This run uses the ASAP7 PDK with modified .lib files. The gates' delay, capacitance and power values were changed, so the results differ from those of the original ASAP7. The other PDK files (.lef, .gds, wire RC) are unchanged.

$ cat src/rtl/dmem_arbiter_if.sv
// dmem_arbiter_if
//   Request/response bundle for one master of dmem_arbiter.
//   Signals (master view):
//     req_valid  out  request present
//     req_ready  in   request accepted this cycle (combinational)
//     req_we     out  1 = write, 0 = read
//     req_addr   out  word address (ADDR_W)
//     req_wdata  out  write data (N)
//     req_lock   out  keep ownership after this request
//     resp_valid in   one-cycle pulse, the cycle after accept
//     resp_rdata in   read data (0 for writes), holds between responses
interface dmem_arbiter_if #(
    parameter int N      = 32,
    parameter int ADDR_W = 32
) ();
    logic              req_valid;
    logic              req_ready;
    logic              req_we;
    logic [ADDR_W-1:0] req_addr;
    logic [N-1:0]      req_wdata;
    logic              req_lock;
    logic              resp_valid;
    logic [N-1:0]      resp_rdata;

    modport master (
        output req_valid, req_we, req_addr, req_wdata, req_lock,
        input  req_ready, resp_valid, resp_rdata
    );

    modport slave (
        input  req_valid, req_we, req_addr, req_wdata, req_lock,
        output req_ready, resp_valid, resp_rdata
    );
endinterface

$ cat src/rtl/dmem_arbiter.sv
// dmem_arbiter
//   Shares the single port of data_memory32 (combinational read, write on the
//   rising clock edge) between master 0 (core load/store) and master 1
//   (debug/DMA). Round-robin on conflict, optional per-master lock for atomic
//   sequences with forced release after LOCK_MAX consecutive locked grants.
//   Each accepted request gets a registered response one cycle later.
//   Ports:
//     clk              in   rising-edge clock
//     rst_n            in   asynchronous active-low reset
//     m0, m1           slave side of dmem_arbiter_if (request/response)
//     mem_write_enable out  to data_memory32.write_enable
//     mem_addr         out  to data_memory32.addr
//     mem_write_data   out  to data_memory32.write_data
//     mem_read_data    in   from data_memory32.read_data
module dmem_arbiter #(
    parameter int N        = 32,
    parameter int ADDR_W   = 32,
    parameter int LOCK_MAX = 8
) (
    input  logic              clk,
    input  logic              rst_n,
    dmem_arbiter_if.slave     m0,
    dmem_arbiter_if.slave     m1,
    output logic              mem_write_enable,
    output logic [ADDR_W-1:0] mem_addr,
    output logic [N-1:0]      mem_write_data,
    input  logic [N-1:0]      mem_read_data
);
    localparam int CNT_W = $clog2(LOCK_MAX + 1);

    typedef enum logic [1:0] {
        IDLE = 2'd0,
        OWN0 = 2'd1,
        OWN1 = 2'd2
    } state_t;

    state_t            state_q, state_d;
    logic              last_grant_q, last_grant_d;
    logic [CNT_W-1:0]  lock_cnt_q, lock_cnt_d;
    logic [CNT_W-1:0]  lock_cnt_inc;

    logic              grant0, grant1;
    logic              acc0, acc1, acc;
    logic              sel_we, sel_lock;

    logic              resp_valid0_q, resp_valid1_q;
    logic [N-1:0]      rdata0_q, rdata1_q;

    // Grant: an owner excludes the other master; otherwise a tie goes to the
    // master that did not win last.
    always_comb begin
        grant0 = 1'b0;
        grant1 = 1'b0;
        case (state_q)
            OWN0: grant0 = 1'b1;
            OWN1: grant1 = 1'b1;
            default: begin
                if (m0.req_valid && m1.req_valid) begin
                    grant0 = last_grant_q;
                    grant1 = !last_grant_q;
                end else begin
                    grant0 = m0.req_valid;
                    grant1 = m1.req_valid;
                end
            end
        endcase
    end

    // Gating with rst_n keeps any write off the memory while reset is held,
    // even though the grant logic itself is combinational.
    assign acc0 = grant0 && m0.req_valid && rst_n;
    assign acc1 = grant1 && m1.req_valid && rst_n;
    assign acc  = acc0 || acc1;

    assign m0.req_ready = acc0;
    assign m1.req_ready = acc1;

    // Only the accepted master's fields reach the memory; everything else is
    // forced to zero so undriven fields never leak onto the bus.
    always_comb begin
        sel_we         = 1'b0;
        sel_lock       = 1'b0;
        mem_addr       = '0;
        mem_write_data = '0;
        if (acc0) begin
            sel_we         = m0.req_we;
            sel_lock       = m0.req_lock;
            mem_addr       = m0.req_addr;
            mem_write_data = m0.req_wdata;
        end else if (acc1) begin
            sel_we         = m1.req_we;
            sel_lock       = m1.req_lock;
            mem_addr       = m1.req_addr;
            mem_write_data = m1.req_wdata;
        end
    end

    assign mem_write_enable = sel_we;

    assign lock_cnt_inc = lock_cnt_q + 1'b1;

    // Ownership only changes on an accept; idle cycles in OWNx leave the
    // count untouched.
    always_comb begin
        state_d      = state_q;
        lock_cnt_d   = lock_cnt_q;
        last_grant_d = last_grant_q;
        if (acc) begin
            last_grant_d = acc1;
            if (!sel_lock) begin
                state_d    = IDLE;
                lock_cnt_d = '0;
            end else if (state_q == IDLE) begin
                state_d    = acc1 ? OWN1 : OWN0;
                lock_cnt_d = CNT_W'(1);
            end else if (lock_cnt_inc == CNT_W'(LOCK_MAX)) begin
                state_d    = IDLE;
                lock_cnt_d = '0;
            end else begin
                lock_cnt_d = lock_cnt_inc;
            end
        end
    end

    always_ff @(posedge clk or negedge rst_n) begin
        if (!rst_n) begin
            state_q       <= IDLE;
            last_grant_q  <= 1'b1;
            lock_cnt_q    <= '0;
            resp_valid0_q <= 1'b0;
            resp_valid1_q <= 1'b0;
            rdata0_q      <= '0;
            rdata1_q      <= '0;
        end else begin
            state_q       <= state_d;
            last_grant_q  <= last_grant_d;
            lock_cnt_q    <= lock_cnt_d;
            resp_valid0_q <= acc0;
            resp_valid1_q <= acc1;
            if (acc0) rdata0_q <= sel_we ? '0 : mem_read_data;
            if (acc1) rdata1_q <= sel_we ? '0 : mem_read_data;
        end
    end

    assign m0.resp_valid = resp_valid0_q;
    assign m0.resp_rdata = rdata0_q;
    assign m1.resp_valid = resp_valid1_q;
    assign m1.resp_rdata = rdata1_q;
endmodule
$ cat src/flat_wrapper.sv
// flat-port wrapper written by rule: the top's interface ports become plain ports
module dmem_arbiter_flat 
#(
    parameter int N        = 32,
    parameter int ADDR_W   = 32,
    parameter int LOCK_MAX = 8
)
  (clk, rst_n, mem_write_enable, mem_addr, mem_write_data, mem_read_data, m0_req_valid, m0_req_we, m0_req_addr, m0_req_wdata, m0_req_lock, m0_req_ready, m0_resp_valid, m0_resp_rdata, m1_req_valid, m1_req_we, m1_req_addr, m1_req_wdata, m1_req_lock, m1_req_ready, m1_resp_valid, m1_resp_rdata);
  dmem_arbiter_if #(.N(N), .ADDR_W(ADDR_W)) m0_i ();
  dmem_arbiter_if #(.N(N), .ADDR_W(ADDR_W)) m1_i ();
  input  logic clk;
  input  logic rst_n;
  output logic mem_write_enable;
  output logic [ADDR_W-1:0] mem_addr;
  output logic [N-1:0] mem_write_data;
  input  logic [N-1:0] mem_read_data;
  input wire logic [$bits(m0_i.req_valid)-1:0] m0_req_valid;
  input wire logic [$bits(m0_i.req_we)-1:0] m0_req_we;
  input wire logic [$bits(m0_i.req_addr)-1:0] m0_req_addr;
  input wire logic [$bits(m0_i.req_wdata)-1:0] m0_req_wdata;
  input wire logic [$bits(m0_i.req_lock)-1:0] m0_req_lock;
  output wire logic [$bits(m0_i.req_ready)-1:0] m0_req_ready;
  output wire logic [$bits(m0_i.resp_valid)-1:0] m0_resp_valid;
  output wire logic [$bits(m0_i.resp_rdata)-1:0] m0_resp_rdata;
  input wire logic [$bits(m1_i.req_valid)-1:0] m1_req_valid;
  input wire logic [$bits(m1_i.req_we)-1:0] m1_req_we;
  input wire logic [$bits(m1_i.req_addr)-1:0] m1_req_addr;
  input wire logic [$bits(m1_i.req_wdata)-1:0] m1_req_wdata;
  input wire logic [$bits(m1_i.req_lock)-1:0] m1_req_lock;
  output wire logic [$bits(m1_i.req_ready)-1:0] m1_req_ready;
  output wire logic [$bits(m1_i.resp_valid)-1:0] m1_resp_valid;
  output wire logic [$bits(m1_i.resp_rdata)-1:0] m1_resp_rdata;
  assign m0_i.req_valid = m0_req_valid;
  assign m0_i.req_we = m0_req_we;
  assign m0_i.req_addr = m0_req_addr;
  assign m0_i.req_wdata = m0_req_wdata;
  assign m0_i.req_lock = m0_req_lock;
  assign m0_req_ready = m0_i.req_ready;
  assign m0_resp_valid = m0_i.resp_valid;
  assign m0_resp_rdata = m0_i.resp_rdata;
  assign m1_i.req_valid = m1_req_valid;
  assign m1_i.req_we = m1_req_we;
  assign m1_i.req_addr = m1_req_addr;
  assign m1_i.req_wdata = m1_req_wdata;
  assign m1_i.req_lock = m1_req_lock;
  assign m1_req_ready = m1_i.req_ready;
  assign m1_resp_valid = m1_i.resp_valid;
  assign m1_resp_rdata = m1_i.resp_rdata;
  dmem_arbiter #(.N(N), .ADDR_W(ADDR_W), .LOCK_MAX(LOCK_MAX)) u_core (.clk(clk), .rst_n(rst_n), .m0(m0_i), .m1(m1_i), .mem_write_enable(mem_write_enable), .mem_addr(mem_addr), .mem_write_data(mem_write_data), .mem_read_data(mem_read_data));
endmodule
$ cat config.mk
export PLATFORM = asap7
export DESIGN_NAME = dmem_arbiter_flat
export DESIGN_NICKNAME = d
export VERILOG_FILES = /design/src/rtl/dmem_arbiter_if.sv /design/src/rtl/dmem_arbiter.sv /design/src/flat_wrapper.sv
export SDC_FILE = /design/constraint.sdc
export NUM_CORES = 1
export LEC_CHECK = 0
export BUFFER_PORTS_ARGS = -buffer_cell BUFx4_ASAP7_75t_R
export CORE_ASPECT_RATIO = 1.2
export CORE_MARGIN = 1
export CORE_UTILIZATION = 47
export CORNER = WC
export CTS_BUF_LIST = BUFx8_ASAP7_75t_R
export DETAILED_ROUTE_END_ITERATION = 8
export PLACE_DENSITY = 0.85
export SLEW_MARGIN = 15
export SYNTH_ARGS = -nofsm -noshare
export SYNTH_HDL_FRONTEND = slang
export SYNTH_SLANG_ARGS = --single-unit
export WC_NLDM_LIB_FILES = /design/modified/asap7sc7p5t_AO_RVT_SS_nldm_211120.lib /design/modified/asap7sc7p5t_INVBUF_RVT_SS_nldm_220122.lib /design/modified/asap7sc7p5t_OA_RVT_SS_nldm_211120.lib /design/modified/asap7sc7p5t_SIMPLE_RVT_SS_nldm_211120.lib /design/modified/asap7sc7p5t_SEQ_RVT_SS_nldm_220123.lib
$ cat constraint.sdc
# times in ps, capacitances in fF
create_clock -name clk -period 744 [get_ports clk]
set_input_delay 37.2 -clock clk [delete_from_list [all_inputs] [get_ports clk]]
set_output_delay 37.2 -clock clk [all_outputs]
set_load 5 [all_outputs]
$ cat asap7_excerpts/config.mk
# Some lines of asap7/config.mk
# The design's config.mk overrides what is set with ?=.
export DONT_USE_CELLS          = *x1p*_ASAP7* *xp*_ASAP7*
export DONT_USE_CELLS          += SDF* ICG*
export IO_PLACER_H             ?= M4
export IO_PLACER_V             ?= M5
export MIN_ROUTING_LAYER       ?= M2
export MIN_CLK_ROUTING_LAYER   ?= M4
export MAX_ROUTING_LAYER       ?= M7
$ cat asap7_excerpts/tech.lef
# Some lines of asap7/lef/asap7_tech_1x_201209.lef
LAYER M2
  TYPE ROUTING ;
  DIRECTION HORIZONTAL ;
  WIDTH 0.018 ;
  PITCH 0.045 0.036 ;
END M2
LAYER M3
  TYPE ROUTING ;
  DIRECTION VERTICAL ;
  PITCH 0.036 ;
  WIDTH 0.018 ;
END M3
LAYER M4
  TYPE ROUTING ;
  DIRECTION HORIZONTAL ;
  PITCH 0.048 ;
  WIDTH 0.024 ;
END M4
LAYER M5
  TYPE ROUTING ;
  DIRECTION VERTICAL ;
  PITCH 0.048 ;
  WIDTH 0.024 ;
END M5
LAYER M6
  TYPE ROUTING ;
  DIRECTION HORIZONTAL ;
  PITCH 0.064 ;
  WIDTH 0.032 ;
END M6
LAYER M7
  TYPE ROUTING ;
  DIRECTION VERTICAL ;
  PITCH 0.064 ;
  WIDTH 0.032 ;
  TYPE ROUTING ;
  DIRECTION VERTICAL ;
END M7
# Some lines of asap7/lef/asap7sc7p5t_28_R_1x_220121a.lef
SITE asap7sc7p5t
  CLASS CORE ;
  SIZE 0.054 BY 0.270 ;
END asap7sc7p5t
$ cat asap7_excerpts/setRC.tcl
# Some lines of asap7/setRC.tcl
# kohm/um and fF/um, for estimates until the routed wires are extracted.
set_layer_rc -layer M2 -resistance 4.62311E-02 -capacitance 1.84542E-01
set_layer_rc -layer M3 -resistance 3.63251E-02 -capacitance 1.53955E-01
set_layer_rc -layer M4 -resistance 2.03083E-02 -capacitance 1.89434E-01
set_layer_rc -layer M5 -resistance 1.93005E-02 -capacitance 1.71593E-01
set_layer_rc -layer M6 -resistance 1.18619E-02 -capacitance 1.76146E-01
set_layer_rc -layer M7 -resistance 1.25311E-02 -capacitance 1.47030E-01
set_wire_rc -signal -resistance 3.23151E-02 -capacitance 1.73323E-01
set_wire_rc -clock -resistance 5.13971E-02 -capacitance 1.44549E-01
$ cat asap7_excerpts/modified/cells.lib
/* Modified .lib (not the original ASAP7 values) */
/* An excerpt, not the whole library; the values are the modified ones that the flow read. It holds,
   for a selection of cell families, the type with the most instances after synthesis of the first
   run. Some cells of the worst setup path after synthesis of the first run are included. Delay
   tables are given for some arcs of that path, cut to the rows and columns near its slews and
   loads. Of an arc's conditions, only those that set its delay on the path are kept. Further tables
   are examples, with their first few index points only. Units and nominal conditions, the same in
   each file, are given once. Other cells, attributes and tables are omitted. */
/* /design/modified/asap7sc7p5t_AO_RVT_SS_nldm_211120.lib (modified) */
library (asap7sc7p5t_AO_RVT_SS_nldm_211120) {
  delay_model : table_lookup;
  capacitive_load_unit (1,ff);
  leakage_power_unit : "1pW";
  time_unit : "1ps";
  voltage_unit : "1V";
  input_threshold_pct_fall : 50;
  input_threshold_pct_rise : 50;
  nom_voltage : 0.63;
  output_threshold_pct_fall : 50;
  output_threshold_pct_rise : 50;
  slew_lower_threshold_pct_fall : 10;
  slew_lower_threshold_pct_rise : 10;
  slew_upper_threshold_pct_fall : 90;
  slew_upper_threshold_pct_rise : 90;
  lu_table_template (delay_template_7x7_x1) {
    variable_1 : input_net_transition;
    variable_2 : total_output_net_capacitance;
  }
  power_lut_template (power_template_7x7_x1) {
    variable_1 : input_transition_time;
    variable_2 : total_output_net_capacitance;
  }
  cell (AO22x1_ASAP7_75t_R) {
    area : 0.13122;
    leakage_power () {
      value : 3563.88;
    }
    pin (Y) {
      direction : output;
      function : "(A1 * A2) + (B1 * B2)";
      internal_power () {
        related_pin : "B2";
        when : "(!A1 * !A2 * B1)";
        rise_power (power_template_7x7_x1) {
          index_1 ("5, 10");
          index_2 ("0.72, 1.44, 2.88");
          values ( \
            "0.0874075, 0.090668, 0.0934905", \
            "0.0857566, 0.0888175, 0.0916857" \
          );
        }
      }
    }
    pin (A1) {
      direction : input;
      capacitance : 0.316148;
    }
    pin (A2) {
      direction : input;
      capacitance : 0.346418;
    }
    pin (B1) {
      direction : input;
      capacitance : 0.336527;
    }
    pin (B2) {
      direction : input;
      capacitance : 0.359797;
    }
  }
  cell (AO32x1_ASAP7_75t_R) {
    area : 0.11664;
    pin (Y) {
      direction : output;
      function : "(A1 * A2 * A3) + (B1 * B2)";
      timing () {
        related_pin : "B2";
        timing_sense : positive_unate;
        timing_type : combinational;
        when : "(A1 * A2 * !A3 * B1)";
        cell_fall (delay_template_7x7_x1) {
          index_1 ("5, 10, 20");
          index_2 ("0.72, 1.44");
          values ( \
            "48.9428, 54.9863", \
            "50.6708, 56.5976", \
            "53.6868, 59.7373" \
          );
        }
      }
    }
    pin (A1) {
      direction : input;
      capacitance : 0.42495;
    }
    pin (A2) {
      direction : input;
      capacitance : 0.348397;
    }
    pin (A3) {
      direction : input;
      capacitance : 0.39235;
    }
    pin (B1) {
      direction : input;
      capacitance : 0.378007;
    }
    pin (B2) {
      direction : input;
      capacitance : 0.339516;
    }
  }
}
/* /design/modified/asap7sc7p5t_INVBUF_RVT_SS_nldm_220122.lib (modified) */
library (asap7sc7p5t_INVBUF_RVT_SS_nldm_211120) {
  lu_table_template (delay_template_7x7_x1) {
    variable_1 : input_net_transition;
    variable_2 : total_output_net_capacitance;
  }
  cell (BUFx12f_ASAP7_75t_R) {
    area : 0.26244;
    pin (Y) {
      direction : output;
      function : "A";
      timing () {
        related_pin : "A";
        timing_sense : positive_unate;
        timing_type : combinational;
        cell_fall (delay_template_7x7_x1) {
          index_1 ("10, 20, 40");
          index_2 ("5.76, 11.52, 23.04, 46.08");
          values ( \
            "29.0684, 33.0247, 39.7134, 51.3686", \
            "33.1276, 37.0957, 43.7118, 55.3918", \
            "40.9319, 44.9911, 51.6493, 63.3514" \
          );
        }
      }
    }
    pin (A) {
      direction : input;
      capacitance : 2.08876;
    }
  }
  cell (BUFx2_ASAP7_75t_R) {
    area : 0.0729;
    leakage_power () {
      value : 2621.4;
    }
    pin (Y) {
      direction : output;
      function : "A";
    }
    pin (A) {
      direction : input;
      capacitance : 0.48624;
    }
  }
  cell (INVx1_ASAP7_75t_R) {
    area : 0.04374;
    leakage_power () {
      value : 1110.24;
    }
    pin (Y) {
      direction : output;
      function : "!A";
      timing () {
        related_pin : "A";
        timing_sense : negative_unate;
        timing_type : combinational;
        cell_rise (delay_template_7x7_x1) {
          index_1 ("5, 10, 20");
          index_2 ("0.72, 1.44");
          values ( \
            "12.8175, 18.8641", \
            "15.1001, 21.1884", \
            "19.6209, 25.8372" \
          );
        }
      }
    }
    pin (A) {
      direction : input;
      capacitance : 0.503526;
    }
  }
}
/* /design/modified/asap7sc7p5t_OA_RVT_SS_nldm_211120.lib (modified) */
library (asap7sc7p5t_OA_RVT_SS_nldm_211120) {
  lu_table_template (delay_template_7x7_x1) {
    variable_1 : input_net_transition;
    variable_2 : total_output_net_capacitance;
  }
  power_lut_template (power_template_7x7_x1) {
    variable_1 : input_transition_time;
    variable_2 : total_output_net_capacitance;
  }
  cell (OAI22x1_ASAP7_75t_R) {
    area : 0.1458;
    leakage_power () {
      value : 5878.28;
    }
    pin (Y) {
      direction : output;
      function : "(!A1 * !A2) + (!B1 * !B2)";
      timing () {
        related_pin : "B1";
        timing_sense : negative_unate;
        timing_type : combinational;
        when : "(A1 * A2 * !B2)";
        cell_rise (delay_template_7x7_x1) {
          index_1 ("10, 20");
          index_2 ("0.72, 1.44, 2.88");
          values ( \
            "24.9261, 31.0381, 43.1674", \
            "28.2722, 34.3812, 46.5907" \
          );
        }
      }
      internal_power () {
        related_pin : "B2";
        when : "(!A1 * A2 * !B1)";
        rise_power (power_template_7x7_x1) {
          index_1 ("5, 10");
          index_2 ("0.72, 1.44, 2.88");
          values ( \
            "0.183764, 0.184346, 0.184865", \
            "0.181524, 0.181821, 0.183084" \
          );
        }
      }
    }
    pin (A1) {
      direction : input;
      capacitance : 1.09487;
    }
    pin (A2) {
      direction : input;
      capacitance : 1.24852;
    }
    pin (B1) {
      direction : input;
      capacitance : 0.999193;
    }
    pin (B2) {
      direction : input;
      capacitance : 1.1527;
    }
  }
}
/* /design/modified/asap7sc7p5t_SIMPLE_RVT_SS_nldm_211120.lib (modified) */
library (asap7sc7p5t_SIMPLE_RVT_SS_nldm_211120) {
  lu_table_template (delay_template_7x7_x1) {
    variable_1 : input_net_transition;
    variable_2 : total_output_net_capacitance;
  }
  cell (AND2x2_ASAP7_75t_R) {
    area : 0.08748;
    leakage_power () {
      value : 4855.69;
    }
    pin (Y) {
      direction : output;
      function : "(A * B)";
    }
    pin (A) {
      direction : input;
      capacitance : 0.429596;
    }
    pin (B) {
      direction : input;
      capacitance : 0.470772;
    }
  }
  cell (AND3x1_ASAP7_75t_R) {
    area : 0.08748;
    pin (Y) {
      direction : output;
      function : "(A * B * C)";
      timing () {
        related_pin : "A";
        timing_sense : positive_unate;
        timing_type : combinational;
        cell_fall (delay_template_7x7_x1) {
          index_1 ("80, 160");
          index_2 ("0.72, 1.44, 2.88");
          values ( \
            "43.6974, 48.5717, 57.0711", \
            "54.1989, 59.4723, 68.3823" \
          );
        }
      }
    }
    pin (A) {
      direction : input;
      capacitance : 0.526721;
    }
    pin (B) {
      direction : input;
      capacitance : 0.490688;
    }
    pin (C) {
      direction : input;
      capacitance : 0.489929;
    }
  }
  cell (NAND2x1_ASAP7_75t_R) {
    area : 0.08748;
    leakage_power () {
      value : 1601.24;
    }
    pin (Y) {
      direction : output;
      function : "(!A) + (!B)";
      timing () {
        related_pin : "A";
        timing_sense : negative_unate;
        timing_type : combinational;
        cell_rise (delay_template_7x7_x1) {
          index_1 ("5, 10");
          index_2 ("0.72, 1.44");
          values ( \
            "17.8135, 23.4619", \
            "19.7702, 25.4671" \
          );
        }
      }
    }
    pin (A) {
      direction : input;
      capacitance : 0.758417;
    }
    pin (B) {
      direction : input;
      capacitance : 0.758044;
    }
  }
  cell (NOR2x1_ASAP7_75t_R) {
    area : 0.08748;
    leakage_power () {
      value : 3327.22;
    }
    pin (Y) {
      direction : output;
      function : "(!A * !B)";
      timing () {
        related_pin : "A";
        timing_sense : negative_unate;
        timing_type : combinational;
        cell_rise (delay_template_7x7_x1) {
          index_1 ("5, 10, 20");
          index_2 ("0.72, 1.44, 2.88");
          values ( \
            "17.8492, 23.8013, 35.5757", \
            "19.9383, 25.9346, 37.7573", \
            "23.5548, 29.5959, 41.4906" \
          );
        }
      }
    }
    pin (A) {
      direction : input;
      capacitance : 0.911999;
    }
    pin (B) {
      direction : input;
      capacitance : 0.926984;
    }
  }
  cell (OR2x2_ASAP7_75t_R) {
    area : 0.08748;
    leakage_power () {
      value : 4799.64;
    }
    pin (Y) {
      direction : output;
      function : "(A) + (B)";
      timing () {
        related_pin : "A";
        timing_sense : positive_unate;
        timing_type : combinational;
        cell_rise (delay_template_7x7_x1) {
          index_1 ("5, 10");
          index_2 ("1.44, 2.88, 5.76");
          values ( \
            "44.2628, 53.2663, 69.5618", \
            "47.4581, 56.453, 72.7998" \
          );
        }
      }
    }
    pin (A) {
      direction : input;
      capacitance : 0.487225;
    }
    pin (B) {
      direction : input;
      capacitance : 0.501426;
    }
  }
  cell (TIEHIx1_ASAP7_75t_R) {
    area : 0.04374;
    leakage_power () {
      value : 2.56174;
    }
    pin (H) {
      direction : output;
      function : "1";
    }
  }
}
/* /design/modified/asap7sc7p5t_SEQ_RVT_SS_nldm_220123.lib (modified) */
library (asap7sc7p5t_SEQ_RVT_SS_nldm_220123) {
  lu_table_template (delay_template_7x7) {
    variable_1 : input_net_transition;
    variable_2 : total_output_net_capacitance;
  }
  power_lut_template (passive_power_template_7x1) {
    variable_1 : input_transition_time;
  }
  cell (DFFASRHQNx1_ASAP7_75t_R) {
    area : 0.37908;
    leakage_power () {
      value : 7047.73;
    }
    pin (QN) {
      direction : output;
      function : "IQN";
      timing () {
        related_pin : "CLK";
        timing_sense : non_unate;
        timing_type : rising_edge;
        cell_fall (delay_template_7x7) {
          index_1 ("5, 10");
          index_2 ("1.44, 2.88, 5.76, 11.52");
          values ( \
            "137.239, 158.958, 190.399, 240.378", \
            "140.074, 161.798, 193.218, 243.252" \
          );
        }
      }
    }
    pin (CLK) {
      direction : input;
      capacitance : 0.451341;
      internal_power () {
        when : "(!D * !RESETN * !SETN * !QN)";
        rise_power (passive_power_template_7x1) {
          index_1 ("5, 10");
          values ( \
            "0.161324, 0.160129" \
          );
        }
      }
    }
    pin (D) {
      direction : input;
      capacitance : 0.548923;
    }
    pin (RESETN) {
      direction : input;
      capacitance : 0.732186;
    }
    pin (SETN) {
      direction : input;
      capacitance : 1.06747;
    }
    ff (IQN,IQNN) {
      clear : "!SETN";
      clocked_on : "CLK";
      next_state : "!D";
      preset : "!RESETN";
    }
  }
}
The following results are with the modified .lib, not the original.
# ---- The excerpt's cells in the synthesized netlist of the first run
# cell_type n area_um2
set synth_cells_by_type {}
lappend synth_cells_by_type {DFFASRHQNx1 73 27.673}
lappend synth_cells_by_type {INVx1 73 3.193}
lappend synth_cells_by_type {NAND2x1 67 5.861}
lappend synth_cells_by_type {AO22x1 66 8.661}
lappend synth_cells_by_type {OAI22x1 64 9.331}
lappend synth_cells_by_type {BUFx2 25 1.822}
lappend synth_cells_by_type {BUFx12f 6 1.575}
lappend synth_cells_by_type {AND2x2 6 0.525}
lappend synth_cells_by_type {NOR2x1 3 0.262}
lappend synth_cells_by_type {AND3x1 2 0.175}
lappend synth_cells_by_type {OR2x2 2 0.175}
lappend synth_cells_by_type {AO32x1 1 0.117}
lappend synth_cells_by_type {TIEHIx1 1 0.044}
lappend synth_cells_by_type {{types not in the excerpt (14)} 35 3.922}
lappend synth_cells_by_type {{all cells} 424 63.336}

# ---- Slew, load and delay along the worst setup path after synthesis of the first run
# Ideal clock, no wire load.
dict set report synth_path_start {
  path_kind {flip-flop to flip-flop}
  launch_clk_at_ps 0.0
}
# cell_type pins edge_in_out input_slew_ps load_cap_fF cell_delay_ps out_arrival_ps
set synth_arcs {}
lappend synth_arcs {DFFASRHQNx1 {CLK to QN} {rise to fall} 0.0 4.25 171.1 171.1}
lappend synth_arcs {AND3x1 {A to Y} {fall to fall} 111.6 0.34 45.2 216.3}
lappend synth_arcs {AO32x1 {B2 to Y} {fall to fall} 14.0 0.49 49.9 266.2}
lappend synth_arcs {BUFx2 {A to Y} {fall to fall} 18.7 2.83 42.2 308.4}
lappend synth_arcs {AO22x1 {A2 to Y} {fall to fall} 24.7 0.56 46.7 355.1}
lappend synth_arcs {BUFx3 {A to Y} {fall to fall} 18.6 2.65 37.0 392.0}
lappend synth_arcs {BUFx12f {A to Y} {fall to fall} 18.9 15.42 38.9 430.9}
lappend synth_arcs {BUFx12f {A to Y} {fall to fall} 24.4 9.96 37.7 468.7}
lappend synth_arcs {OAI22x1 {B1 to Y} {fall to rise} 19.0 0.55 26.5 495.1}
dict set report synth_capture {
  t_arrival_ps 495.1
  t_required_ps 677.2
  slack_ps 182.1
}

The following results are with the modified .lib, not the original.
==> results of run 1 <==
-- synth_stat cells, types with 2 or more instances --
cell          n  area (um^2)
BUFx12f       6         1.57
AND3x1        2        0.175
NOR2x1        3        0.262
OR2x2         2        0.175
AO22x1       66         8.66
BUFx3         8        0.700
OAI21x1       3        0.350
AO21x1        4        0.350
BUFx2        25         1.82
AND2x2        6        0.525
NAND2x1      67         5.86
OAI22x1      64         9.33
INVx2         2        0.117
OA211x2       6        0.700
DFFASRHQNx1  73         27.7
INVx1        73         3.19
AO221x1       2        0.292
AOI21x1       2        0.233
BUFx6f        2        0.292
-- critical path, delay by kind of cell, from the launching register on --
family / cells / cell delay (ps)
compound gates: 2 / 157
buf+inv: 3 / 227
flops: 1 / 167
simple gates: 1 / 28
-- cell families (layout without fill, tap and decap cells) --
family,Yosys count,in the layout
AND/OR/NAND/NOR,83,83
flip-flops,73,73
AO/OA/AOI/OAI,151,151
buffers and inverters,116,421
other,1,73
-- worst max path at each step --
stage,from,endpoint,slack [ps],depth (start not counted)
final,u_core.state_q[0]$_DFFE_PN0P_,mem_write_data[24],20,6
after global routing,u_core.state_q[0]$_DFFE_PN0P_,mem_write_data[20],4,6
after CTS,u_core.state_q[0]$_DFFE_PN0P_,mem_write_data[19],4,7
after detailed placement,u_core.last_grant_q$_DFFE_PN1P_,u_core.state_q[1]$_DFFE_PN0P_,86,7
after global placement,u_core.last_grant_q$_DFFE_PN1P_,u_core.state_q[1]$_DFFE_PN0P_,98,7
after floorplan,u_core.state_q[1]$_DFFE_PN0P_,u_core.m0.resp_rdata[0]$_DFFE_PN0P_,182,8
-- registers in the layout, summed over array words and instances (netlist names) --
signal                count
u_core.m0.resp_rdata     32
u_core.m1.resp_rdata     32
u_core.lock_cnt_q         4
u_core.state_q            2
u_core.last_grant_q       1
u_core.m0.resp_valid      1
u_core.m1.resp_valid      1
-- repair_timing --
action | CTS | global route
hold buffers | 10 | 9
endpoints found under the hold margin | 11 | 11
resized for setup | 1 | 1
pin swaps | 0 | 1
endpoints found under the setup margin | 48 | 59
setup buffers | 1 | 2
-- metrics by stage --
stage / setup WS (ps) / util (%)
4_1_cts: 3.57 / 76.2
3_5_place_dp: 86.2 / 73.8
2_1_floorplan: 182 / -
3_3_place_gp: 97.7 / 73.8
5_1_grt: 3.94 / 76.8
6_report: 19.6 / 76.8
-- where the power goes --
group          internal [mW]  leakage, nW  switching (mW)
sequential             0.111          286          0.0320
clock                 0.0395         58.5          0.0360
combinational          0.158         1620           0.210
-- layout make-up --
type | instances | area (um^2) | share of cell area (%)
multi-input cells | 234 | 28.0 | 27.8
tie cells | 73 | 3.19 | 3.18
clock buffers | 9 | 1.57 | 1.57
inverters | 75 | 3.37 | 3.35
repair buffers | 330 | 33.3 | 33.2
flip-flops and latches | 73 | 27.7 | 27.5
well taps | 92 | 2.68 | 2.67
clock inverters | 7 | 0.656 | 0.653
-- metal layers --
metal / track usage (%) / up-vias / wire, um
M1: - / 2129 / -
M2: 25.2 / 3069 / 648
M3: 24.6 / 489 / 906
M4: 8.66 / 122 / 298
M5: 3.75 / 2 / 110
M6: 0 / 0 / 5
M7: 0 / - / 0
==> impl_summary.log, run 1 <==
INFO  metric dominant_combinational_cell_family_by_area_after_synthesis = compound AO/OA/AOI/OAI gates
INFO  metric post_dp_cell_area = 96.5 um^2
INFO  metric outcome = completed
INFO  metric report.final.hold_viol_count = 0
INFO  metric yosys_register_bits = 73
INFO  metric stdcell_area = 100 um^2
INFO  metric post_synth_xor_area_fraction = 0%
INFO  metric critPathCaptureType = output pin
INFO  metric tritoncts_num_sinks = 73
INFO  metric ports = 301
INFO  metric global_route.overflow_total = 0
INFO  metric netlist_area = 63.3 um^2
INFO  metric fp.dieH = 14.7 um
INFO  metric cts-buffers-inserted = 9
INFO  metric synth_cells = 424
INFO  metric timing.rr.start = u_core.state_q[0]$_DFFE_PN0P_
INFO  metric fin_setup_tns = 0 ps
INFO  metric floorplan.die_area = 185 um^2
INFO  metric yosysWarnings = 1
INFO  metric core_area = 131 um^2
INFO  metric clock_tree.htree_level_count = 3
INFO  metric die_extent_in_x = 12.6 um
INFO  metric clock_tree.root_cell = BUFx8
INFO  metric design.final.nets = 964
INFO  metric worstPathCellList = BUFx3, NAND3x1, AO32x2, BUFx6f, AO22x1, BUFx4
INFO  metric synthAdderAreaFrac = 0%
INFO  metric pins_over_their_slew_limit = 0
INFO  metric initial_utilization = 48.4%
INFO  metric worstMarginPinSlew = 218 ps
INFO  metric final.period_utilization = 97.4%
INFO  metric layout_commonest_cell = BUFx4
INFO  metric timing_worst_setup_path_type = reg2out
INFO  metric rr_endpoint = u_core.lock_cnt_q[1]$_DFFE_PN0P_
INFO  metric cap_violations = 0
INFO  metric timing.final.crit_period = 724 ps
INFO  metric final_wtd_congestion = 0.594
INFO  metric antenna_violating_nets_post_route = 0
INFO  metric antenna_cells_inserted = 0
INFO  metric timing.max_slew.rel_slack = 31.8%
INFO  metric worst-endpoint-required = 707 ps
INFO  metric crit_fanout = 89
INFO  metric area_delta_synth_final = 58.6%
INFO  metric fillers = 644
INFO  metric drive_above_1_share = 45.9%
INFO  metric drt-pass1-iter-count = 4
INFO  metric stdcell_count = 893
INFO  metric drt_first_iter_violations = 150
INFO  metric grt_pass1_vias = 5507
INFO  metric rsz0062_at_grt = false
INFO  metric fin_hold_ws = 1.48 ps
INFO  metric place.detailed.instances = 855
INFO  metric cpMaxStageDelayCell = DFFASRHQNx1
INFO  metric grt_start_max_net_pins = 95
INFO  metric num_rows = 46
INFO  metric synth_simple_gate_area_share = 11.7%
INFO  metric postSynth.asyncResetShare = 100%
INFO  metric clk-insertion-delay-late = 88 ps
INFO  metric synth_compound_area_share = 32.4%
INFO  metric fin_worst_skew = 5.80 ps
INFO  metric p_leak = 1970 nW
INFO  metric tritoncts = built
INFO  metric arrival = 687 ps
INFO  metric drcViolationCount = 0
INFO  metric route.vias.total = 5811
INFO  metric netlist-cell-type-count = 27
INFO  metric synth.avg_cell_area = 0.149 um^2
INFO  metric place.port_buffers = 300
INFO  metric timing.critical_path.slowest_cell_delay = 167 ps
INFO  metric synth_seq_area_share = 43.7%
INFO  metric p_total = 0.589 mW
INFO  metric vdd_ir_drop_max = 2180 uV
INFO  metric routed_wirelength = 1970 um
INFO  metric total_half_perimeter_wirelength_after_legalization_and_detailed_placement = 1560 um
INFO  metric clk_pin_slew_worst_paths = 29 ps
INFO  metric layout_common_cells = 300 x BUFx4, 73 x INVx1, 73 x DFFASRHQNx1, 73 x TIEHIx1, 67 x NAND2x1
INFO  metric timing.reg2reg.worst_path_depth = 7
INFO  metric grt_pass1_wl = 2980 um
INFO  metric report.final.setup_viol = 0
INFO  metric average_wire_per_standard_cell = 2.20 um
INFO  metric powerDensity = 5860 nW/um^2
INFO  metric cts_buffer_depth = 2
INFO  metric worstHoldPathType = in2async
INFO  metric r2r_slack = 125 ps
INFO  metric gr_usage_total = 12.6%
INFO  metric clock.fmax = 1380 MHz
INFO  metric ys_dominant_reg_cell = DFFASRHQNx1
INFO  metric worst_setup_path_start_kind = flop
INFO  metric post_drt_via_cell_ratio = 6.51
Power figures use the tool's default switching activity.
==> inputs of run 2 (changes only) <==
- CORE_MARGIN: 1 -> 3
- SKIP_LAST_GASP: default -> 1
The following results are with the modified .lib, not the original.
==> impl_summary.log, run 2 (same netlist as run 1, synthesis figures left out) <==
INFO  metric outcome = completed (unchanged)
INFO  metric clock_tree.root_cell = BUFx8 (unchanged)
INFO  metric routed_wirelength = 2640 um (was 1970 um)
INFO  metric p_leak = 1990 nW (was 1970 nW)
INFO  metric clk-insertion-delay-late = 88 ps (about the same)
INFO  metric cap_violations = 0 (unchanged)
INFO  metric clk_pin_slew_worst_paths = 26 ps (was 29 ps)
INFO  metric globalRoutem3Util = 16.1% (was 24.6%)
INFO  metric arrival = 685 ps (was 687 ps)
INFO  metric worstPathCellList = AND3x1, AO32x2, BUFx4, AO22x1, BUFx4 (was BUFx3, NAND3x1, AO32x2, BUFx6f, AO22x1, BUFx4)
INFO  metric clock.fmax = 1380 MHz (about the same)
INFO  metric initial_utilization = 48.4% (unchanged)
INFO  metric grt_start_max_net_pins = 59 (was 95)
INFO  metric timing.final.crit_period = 723 ps (was 724 ps)
INFO  metric timing.critical_path.slowest_cell_delay = 195 ps (was 167 ps)
INFO  metric drcViolationCount = 0 (unchanged)
INFO  metric cts_buffer_depth = 2 (unchanged)
INFO  metric total_half_perimeter_wirelength_after_legalization_and_detailed_placement = 2250 um (was 1560 um)
INFO  metric fin_worst_skew = 5.56 ps (was 5.80 ps)
INFO  metric drive_above_1_share = 46.2% (was 45.9%)
INFO  metric area_delta_synth_final = 59.5% (was 58.6%)
INFO  metric layout_common_cells = 301 x BUFx4, 74 x INVx1, 73 x DFFASRHQNx1, 73 x TIEHIx1, 67 x NAND2x1 (was 300 x BUFx4, 73 x INVx1, 73 x DFFASRHQNx1, 73 x TIEHIx1, 67 x NAND2x1)
INFO  metric worstMarginPinSlew = 236 ps (was 218 ps)
INFO  metric timing.critical_path.buf_inv = 2 (was 3)
INFO  metric clock_tree.htree_level_count = 3 (unchanged)
INFO  metric final_wtd_congestion = 0.555 (was 0.594)
INFO  metric cpLargestDelayFamily = flip-flops (was buffers and inverters)
INFO  metric fillers = 626 (was 644)
INFO  metric design.final.nets = 972 (was 964)
INFO  metric worst-endpoint-required = 707 ps (about the same)
INFO  metric timing.max_slew.rel_slack = 26.2% (was 31.8%)
INFO  metric antenna_cells_inserted = 0 (unchanged)
INFO  metric num_rows = 46 (unchanged)
INFO  metric worstHoldPathType = in2reg (was in2async)
INFO  metric crit_top_cell = BUFx4
INFO  metric ff_latch_area = 27.7 um^2 (unchanged)
INFO  metric timing_worst_setup_path_type = reg2out (unchanged)
INFO  metric global_route.peak_usage_layer = M2 (unchanged)
INFO  metric multi_input_area = 27.9 um^2 (was 28.0 um^2)
INFO  metric grt_util_m4 = 12.1% (was 8.66%)
INFO  metric report.final.hold_viol_count = 0 (unchanged)
INFO  metric antenna_violating_nets_post_route = 0 (unchanged)
INFO  metric average_wire_per_standard_cell = 2.93 um (was 2.20 um)
INFO  metric tritoncts_num_sinks = 73 (unchanged)
INFO  metric layout_commonest_cell = BUFx4 (unchanged)
INFO  metric global_route.overflow_total = 0 (unchanged)
INFO  metric crit_fanout = 45 (was 89)
INFO  metric report.final.setup_viol = 0 (unchanged)
INFO  metric p_total = 0.592 mW (was 0.589 mW)
INFO  metric tritoncts = built (unchanged)
INFO  metric die_extent_in_x = 16.6 um (was 12.6 um)
INFO  metric grt_pass1_vias = 5392 (was 5507)
INFO  metric powerDensity = 5860 nW/um^2 (about the same)
INFO  metric critPathCaptureType = output pin (unchanged)
INFO  metric pins_over_their_slew_limit = 0 (unchanged)
INFO  metric cpMaxStageDelayCell = DFFASRHQNx1 (unchanged)
INFO  metric core_area = 131 um^2 (unchanged)
INFO  metric gr_usage_total = 9.79% (was 12.6%)
INFO  metric final.period_utilization = 97.1% (was 97.4%)
INFO  metric rsz0062_at_grt = false (unchanged)
INFO  metric grtUsagem2 = 18.1% (was 25.2%)
INFO  metric grt_pass1_wl = 3660 um (was 2980 um)
INFO  metric fin_setup_tns = 0 ps (unchanged)
INFO  metric drt-pass1-iter-count = 4 (unchanged)
INFO  metric fp.dieH = 18.7 um (was 14.7 um)
INFO  metric cts-buffers-inserted = 9 (unchanged)
INFO  metric route.vias.total = 5767 (was 5811)
INFO  metric floorplan.die_area = 311 um^2 (was 185 um^2)
INFO  metric drt_first_iter_violations = 176 (was 150)
INFO  metric place.port_buffers = 300 (unchanged)
INFO  metric ports = 301 (unchanged)
INFO  metric worst_setup_path_start_kind = flop (unchanged)
INFO  metric vdd_ir_drop_max = 2690 uV (was 2180 uV)
INFO  metric post_drt_via_cell_ratio = 6.40 (was 6.51)
[run 2: changes by cell type in the layout (fill, tap and decap cells not counted), sizes merged]
cell	delta
BUF	+7
INV	+1
[run 2: report_power, final]
part / internal (mW) / leakage [nW] / switching (mW)
logic: 0.160 / 1650 / 0.214
clock network: 0.0383 / 54.1 / 0.0341
registers: 0.111 / 286 / 0.0333
total: 0.309 / 1990 / 0.281
[run 2: routing by layer]
layer | share of wire [%] | routed length, um
M7 | 0 | 0
M6 | 0 | 0
M5 | 4.1 | 107
M4 | 25 | 656
M3 | 39 | 1030
M2 | 32 | 842
[run 2: final timing paths]
check | cells past startpoint | slack, ps | start | endpoint
worst max-delay path | 5 | 21 | u_core.state_q[1]$_DFFE_PN0P_ | mem_write_data[29]
worst max register to register | 8 | 119 | u_core.state_q[0]$_DFFE_PN0P_ | u_core.m0.resp_rdata[8]$_DFFE_PN0P_
max in group asynchronous | 3 | 562 | rst_n | u_core.last_grant_q$_DFFE_PN1P_
min in group asynchronous | 3 | 40 | rst_n | u_core.m0.resp_rdata[28]$_DFFE_PN0P_
worst min register to register | 1 | 129 | u_core.m1.resp_rdata[11]$_DFFE_PN0P_ | u_core.m1.resp_rdata[11]$_DFFE_PN0P_
worst min-delay path | 3 | 2 | mem_read_data[29] | u_core.m1.resp_rdata[29]$_DFFE_PN0P_
[run 2: layout make-up]
| type | count | share of cell area [%] |
|---|---|---|
| clock buffers | 9 | 1.56 |
| clock inverters | 7 | 0.534 |
| inverters | 75 | 3.33 |
| multi-input cells | 234 | 27.7 |
| flip-flops and latches | 73 | 27.4 |
| well taps | 92 | 2.66 |
| tie cells | 73 | 3.16 |
| repair buffers | 337 | 33.6 |
| repair inverters | 1 | 0.0866 |
[run 2: worst min-delay path, stage by stage]
cell     delay [ps]
BUFx4            40
NAND2x1          25
OAI22x1          20
[run 2: through the flow]
step	utilization (%)	hold slack (ps)	std cells	worst slack, ps	instance area, um^2
after floorplan	-	-28.3	496	182	66.5
after global placement	74.0	57.5	858	113	96.7
after detailed placement	74.0	58.9	858	94.2	96.7
after CTS	76.4	0.145	888	15.4	99.9
after global routing	77.2	0.0610	901	2.02	101
final	77.2	2.24	901	21.4	101
[run 2: repair_timing]
action,4_1_cts,5_1_grt
pin swaps,0,1
endpoints found under the hold margin,42,13
resized for setup,0,4
cloned,0,1
setup buffers,2,2
setup endpoints to repair,6,58
hold buffers,12,10
==> inputs of run 3 (changes only) <==
- GPL_TIMING_DRIVEN: default -> 0
The following results are with the modified .lib, not the original.
==> impl_summary.log, run 3 (same netlist as run 1, synthesis figures left out) <==
INFO  metric drt_first_iter_violations = 150 (was 176)
INFO  metric clk_pin_slew_worst_paths = 28 ps (was 26 ps)
INFO  metric worst-endpoint-required = 707 ps (about the same)
INFO  metric clock.fmax = 1400 MHz (was 1380 MHz)
INFO  metric rsz0062_at_grt = false (unchanged)
INFO  metric route.vias.total = 6045 (was 5767)
INFO  metric worstMarginPinSlew = 130 ps (was 236 ps)
INFO  metric grt_start_max_net_pins = 75 (was 59)
INFO  metric grt_pass1_vias = 5622 (was 5392)
INFO  metric average_wire_per_standard_cell = 2.96 um (was 2.93 um)
INFO  metric area_delta_synth_final = 64.8% (was 59.5%)
INFO  metric power.share.clock = 11.9% (was 12.2%)
INFO  metric clock_tree.htree_level_count = 3 (unchanged)
INFO  metric worstHoldPathType = in2reg (unchanged)
INFO  metric clk-insertion-delay-late = 88 ps (about the same)
INFO  metric ff_latch_area = 27.7 um^2 (unchanged)
INFO  metric place.port_buffers = 300 (unchanged)
INFO  metric drt-pass1-iter-count = 3 (was 4)
INFO  metric report.final.hold_viol_count = 0 (unchanged)
INFO  metric final.period_utilization = 95.9% (was 97.1%)
INFO  metric report.final.setup_viol = 0 (unchanged)
INFO  metric antenna_violating_nets_post_route = 0 (unchanged)
INFO  metric cts-buffers-inserted = 9 (unchanged)
INFO  metric critPathCaptureType = output pin (unchanged)
INFO  metric crit_fanout = 10 (was 45)
INFO  metric netSwitchingPower = 0.287 mW (was 0.281 mW)
INFO  metric gr_usage_total = 10.3% (was 9.79%)
INFO  metric design.final.nets = 1001 (was 972)
INFO  metric timing.critical_path.buf_inv = 5 (was 2)
INFO  metric timing.final.crit_period = 713 ps (was 723 ps)
INFO  metric power_frac_seq = 23.5% (was 24.5%)
INFO  metric antenna_cells_inserted = 0 (unchanged)
INFO  metric sw_frac_of_total = 46.9% (was 47.5%)
INFO  metric timing.critical_path.slowest_cell_delay = 146 ps (was 195 ps)
INFO  metric timing.max_slew.rel_slack = 59.4% (was 26.2%)
INFO  metric global_route.overflow_total = 0 (unchanged)
INFO  metric cts.repair.resized = 0 (unchanged)
INFO  metric vdd_ir_drop_max = 2850 uV (was 2690 uV)
INFO  metric grt_pass1_wl = 3820 um (was 3660 um)
INFO  metric worstPathCellList = BUFx6f, NAND3x1, AO32x1, BUFx2, BUFx2, BUFx2, AO22x1, BUFx4 (was AND3x1, AO32x2, BUFx4, AO22x1, BUFx4)
INFO  metric post_drt_via_cell_ratio = 6.50 (was 6.40)
INFO  metric cap_violations = 0 (unchanged)
INFO  metric crit_top_cell = BUFx2 (was BUFx4)
INFO  metric fin_worst_skew = 4.85 ps (was 5.56 ps)
INFO  metric core_area = 131 um^2 (unchanged)
INFO  metric fillers = 662 (was 626)
INFO  metric powerDensity = 5850 nW/um^2 (was 5860 nW/um^2)
INFO  metric num_rows = 46 (unchanged)
INFO  metric final_wtd_congestion = 0.574 (was 0.555)
INFO  metric timing_worst_setup_path_type = reg2out (unchanged)
INFO  metric internal_power = 0.322 mW (was 0.309 mW)
INFO  metric stdcell_area = 104 um^2 (was 101 um^2)
INFO  metric tritoncts_num_sinks = 73 (unchanged)
INFO  metric combinational_share_of_power = 64.6% (was 63.3%)
INFO  metric cpLargestDelayFamily = buffers and inverters (was flip-flops)
INFO  metric worst_setup_path_start_kind = flop (unchanged)
INFO  metric floorplan.die_area = 311 um^2 (unchanged)
INFO  metric routed_wirelength = 2760 um (was 2640 um)
INFO  metric multi_input_area = 27.9 um^2 (about the same)
INFO  metric layout_commonest_cell = BUFx4 (unchanged)
INFO  metric p_leak = 2100 nW (was 1990 nW)
INFO  metric layout_common_cells = 299 x BUFx4, 74 x INVx1, 73 x DFFASRHQNx1, 73 x TIEHIx1, 67 x NAND2x1 (was 301 x BUFx4, 74 x INVx1, 73 x DFFASRHQNx1, 73 x TIEHIx1, 67 x NAND2x1)
INFO  metric tritoncts = built (unchanged)
INFO  metric pins_over_their_slew_limit = 0 (unchanged)
INFO  metric die_extent_in_x = 16.6 um (unchanged)
INFO  metric post_dp_cell_area = 99.8 um^2 (was 96.7 um^2)
INFO  metric cts_buffer_depth = 2 (unchanged)
INFO  metric initial_utilization = 48.4% (unchanged)
INFO  metric drive_above_1_share = 47.9% (was 46.2%)
INFO  metric total_half_perimeter_wirelength_after_legalization_and_detailed_placement = 2380 um (was 2250 um)
INFO  metric drcViolationCount = 0 (unchanged)
INFO  metric arrival = 676 ps (was 685 ps)
INFO  metric ports = 301 (unchanged)
INFO  metric clock_tree.root_cell = BUFx8 (unchanged)
INFO  metric cpMaxStageDelayCell = DFFASRHQNx1 (unchanged)
INFO  metric outcome = completed (unchanged)
INFO  metric fin_setup_tns = 0 ps (unchanged)
INFO  metric fp.dieH = 18.7 um (unchanged)
## run 3: repair_timing
action,4_1_cts,5_1_grt
hold endpoints to repair,82,13
setup endpoints to repair,0,7
hold buffers,13,8
setup buffers,0,3
## run 3: worst paths after layout
path / depth (start not counted) / start / end / slack [ps]
max: 8 / u_core.state_q[0]$_DFFE_PN0P_ / mem_addr[13] / 31
min: 3 / mem_read_data[29] / u_core.m0.resp_rdata[29]$_DFFE_PN0P_ / 1
max reg2reg: 8 / u_core.state_q[0]$_DFFE_PN0P_ / u_core.m0.resp_rdata[4]$_DFFE_PN0P_ / 132
min reg2reg: 1 / u_core.m0.resp_rdata[11]$_DFFE_PN0P_ / u_core.m0.resp_rdata[11]$_DFFE_PN0P_ / 130
max in group asynchronous: 5 / rst_n / u_core.last_grant_q$_DFFE_PN1P_ / 602
min in group asynchronous: 4 / rst_n / u_core.m0.resp_rdata[26]$_DFFE_PN0P_ / 10
## run 3: cell type report
| cell class | count | share of cell area [%] |
|---|---|---|
| Buffer | 41 | 4.21 |
| Tap cell | 92 | 2.57 |
| Clock inverter | 7 | 0.517 |
| Multi-Input combinational cell | 234 | 26.8 |
| Clock buffer | 9 | 1.51 |
| Tie cell | 73 | 3.06 |
| Timing Repair Buffer | 326 | 31.7 |
| Inverter | 75 | 3.17 |
| Sequential cell | 73 | 26.5 |
## run 3: metrics by stage
| step | instances | util (%) | hold slack [ps] | worst slack (ps) | power (mW) |
|---|---|---|---|---|---|
| floorplan | 496 | - | -28.3 | 182 | 0.374 |
| global placement | 888 | 76.3 | 96.2 | 89.6 | 0.531 |
| detailed placement | 888 | 76.3 | 75.2 | 112 | 0.537 |
| CTS | 917 | 78.7 | 0.167 | 3.63 | 0.611 |
| global route | 930 | 79.8 | 0.179 | 6.37 | 0.632 |
| finish | 930 | 79.8 | 1.23 | 30.8 | 0.611 |
## run 3: layer usage
layer / wire length, um / track usage, % / up-vias
M1: - / - / 2203
M2: 877 / 19.0 / 3229
M3: 1080 / 17.2 / 533
M4: 673 / 12.0 / 80
M5: 129 / 3.08 / 0
M6: 0 / 0 / 0
M7: 0 / 0 / -
## run 3: worst register-to-register path, stage by stage (launching register included)
cell	delay, ps
DFFASRHQNx1	146
BUFx6f	54
NAND3x1	32
AO32x1	50
BUFx2	44
BUFx2	65
BUFx2	86
NAND2x1	40
OAI22x1	40
## run 3: power groups by stage
stage / Combinational, mW / Clock, mW / Sequential (mW)
final: 0.395 / 0.0727 / 0.143
after global routing: 0.410 / 0.0763 / 0.146
after CTS: 0.393 / 0.0730 / 0.144
after detailed placement: 0.391 / 0 / 0.146
after global placement: 0.387 / 0 / 0.144
after floorplan: 0.233 / 0 / 0.141
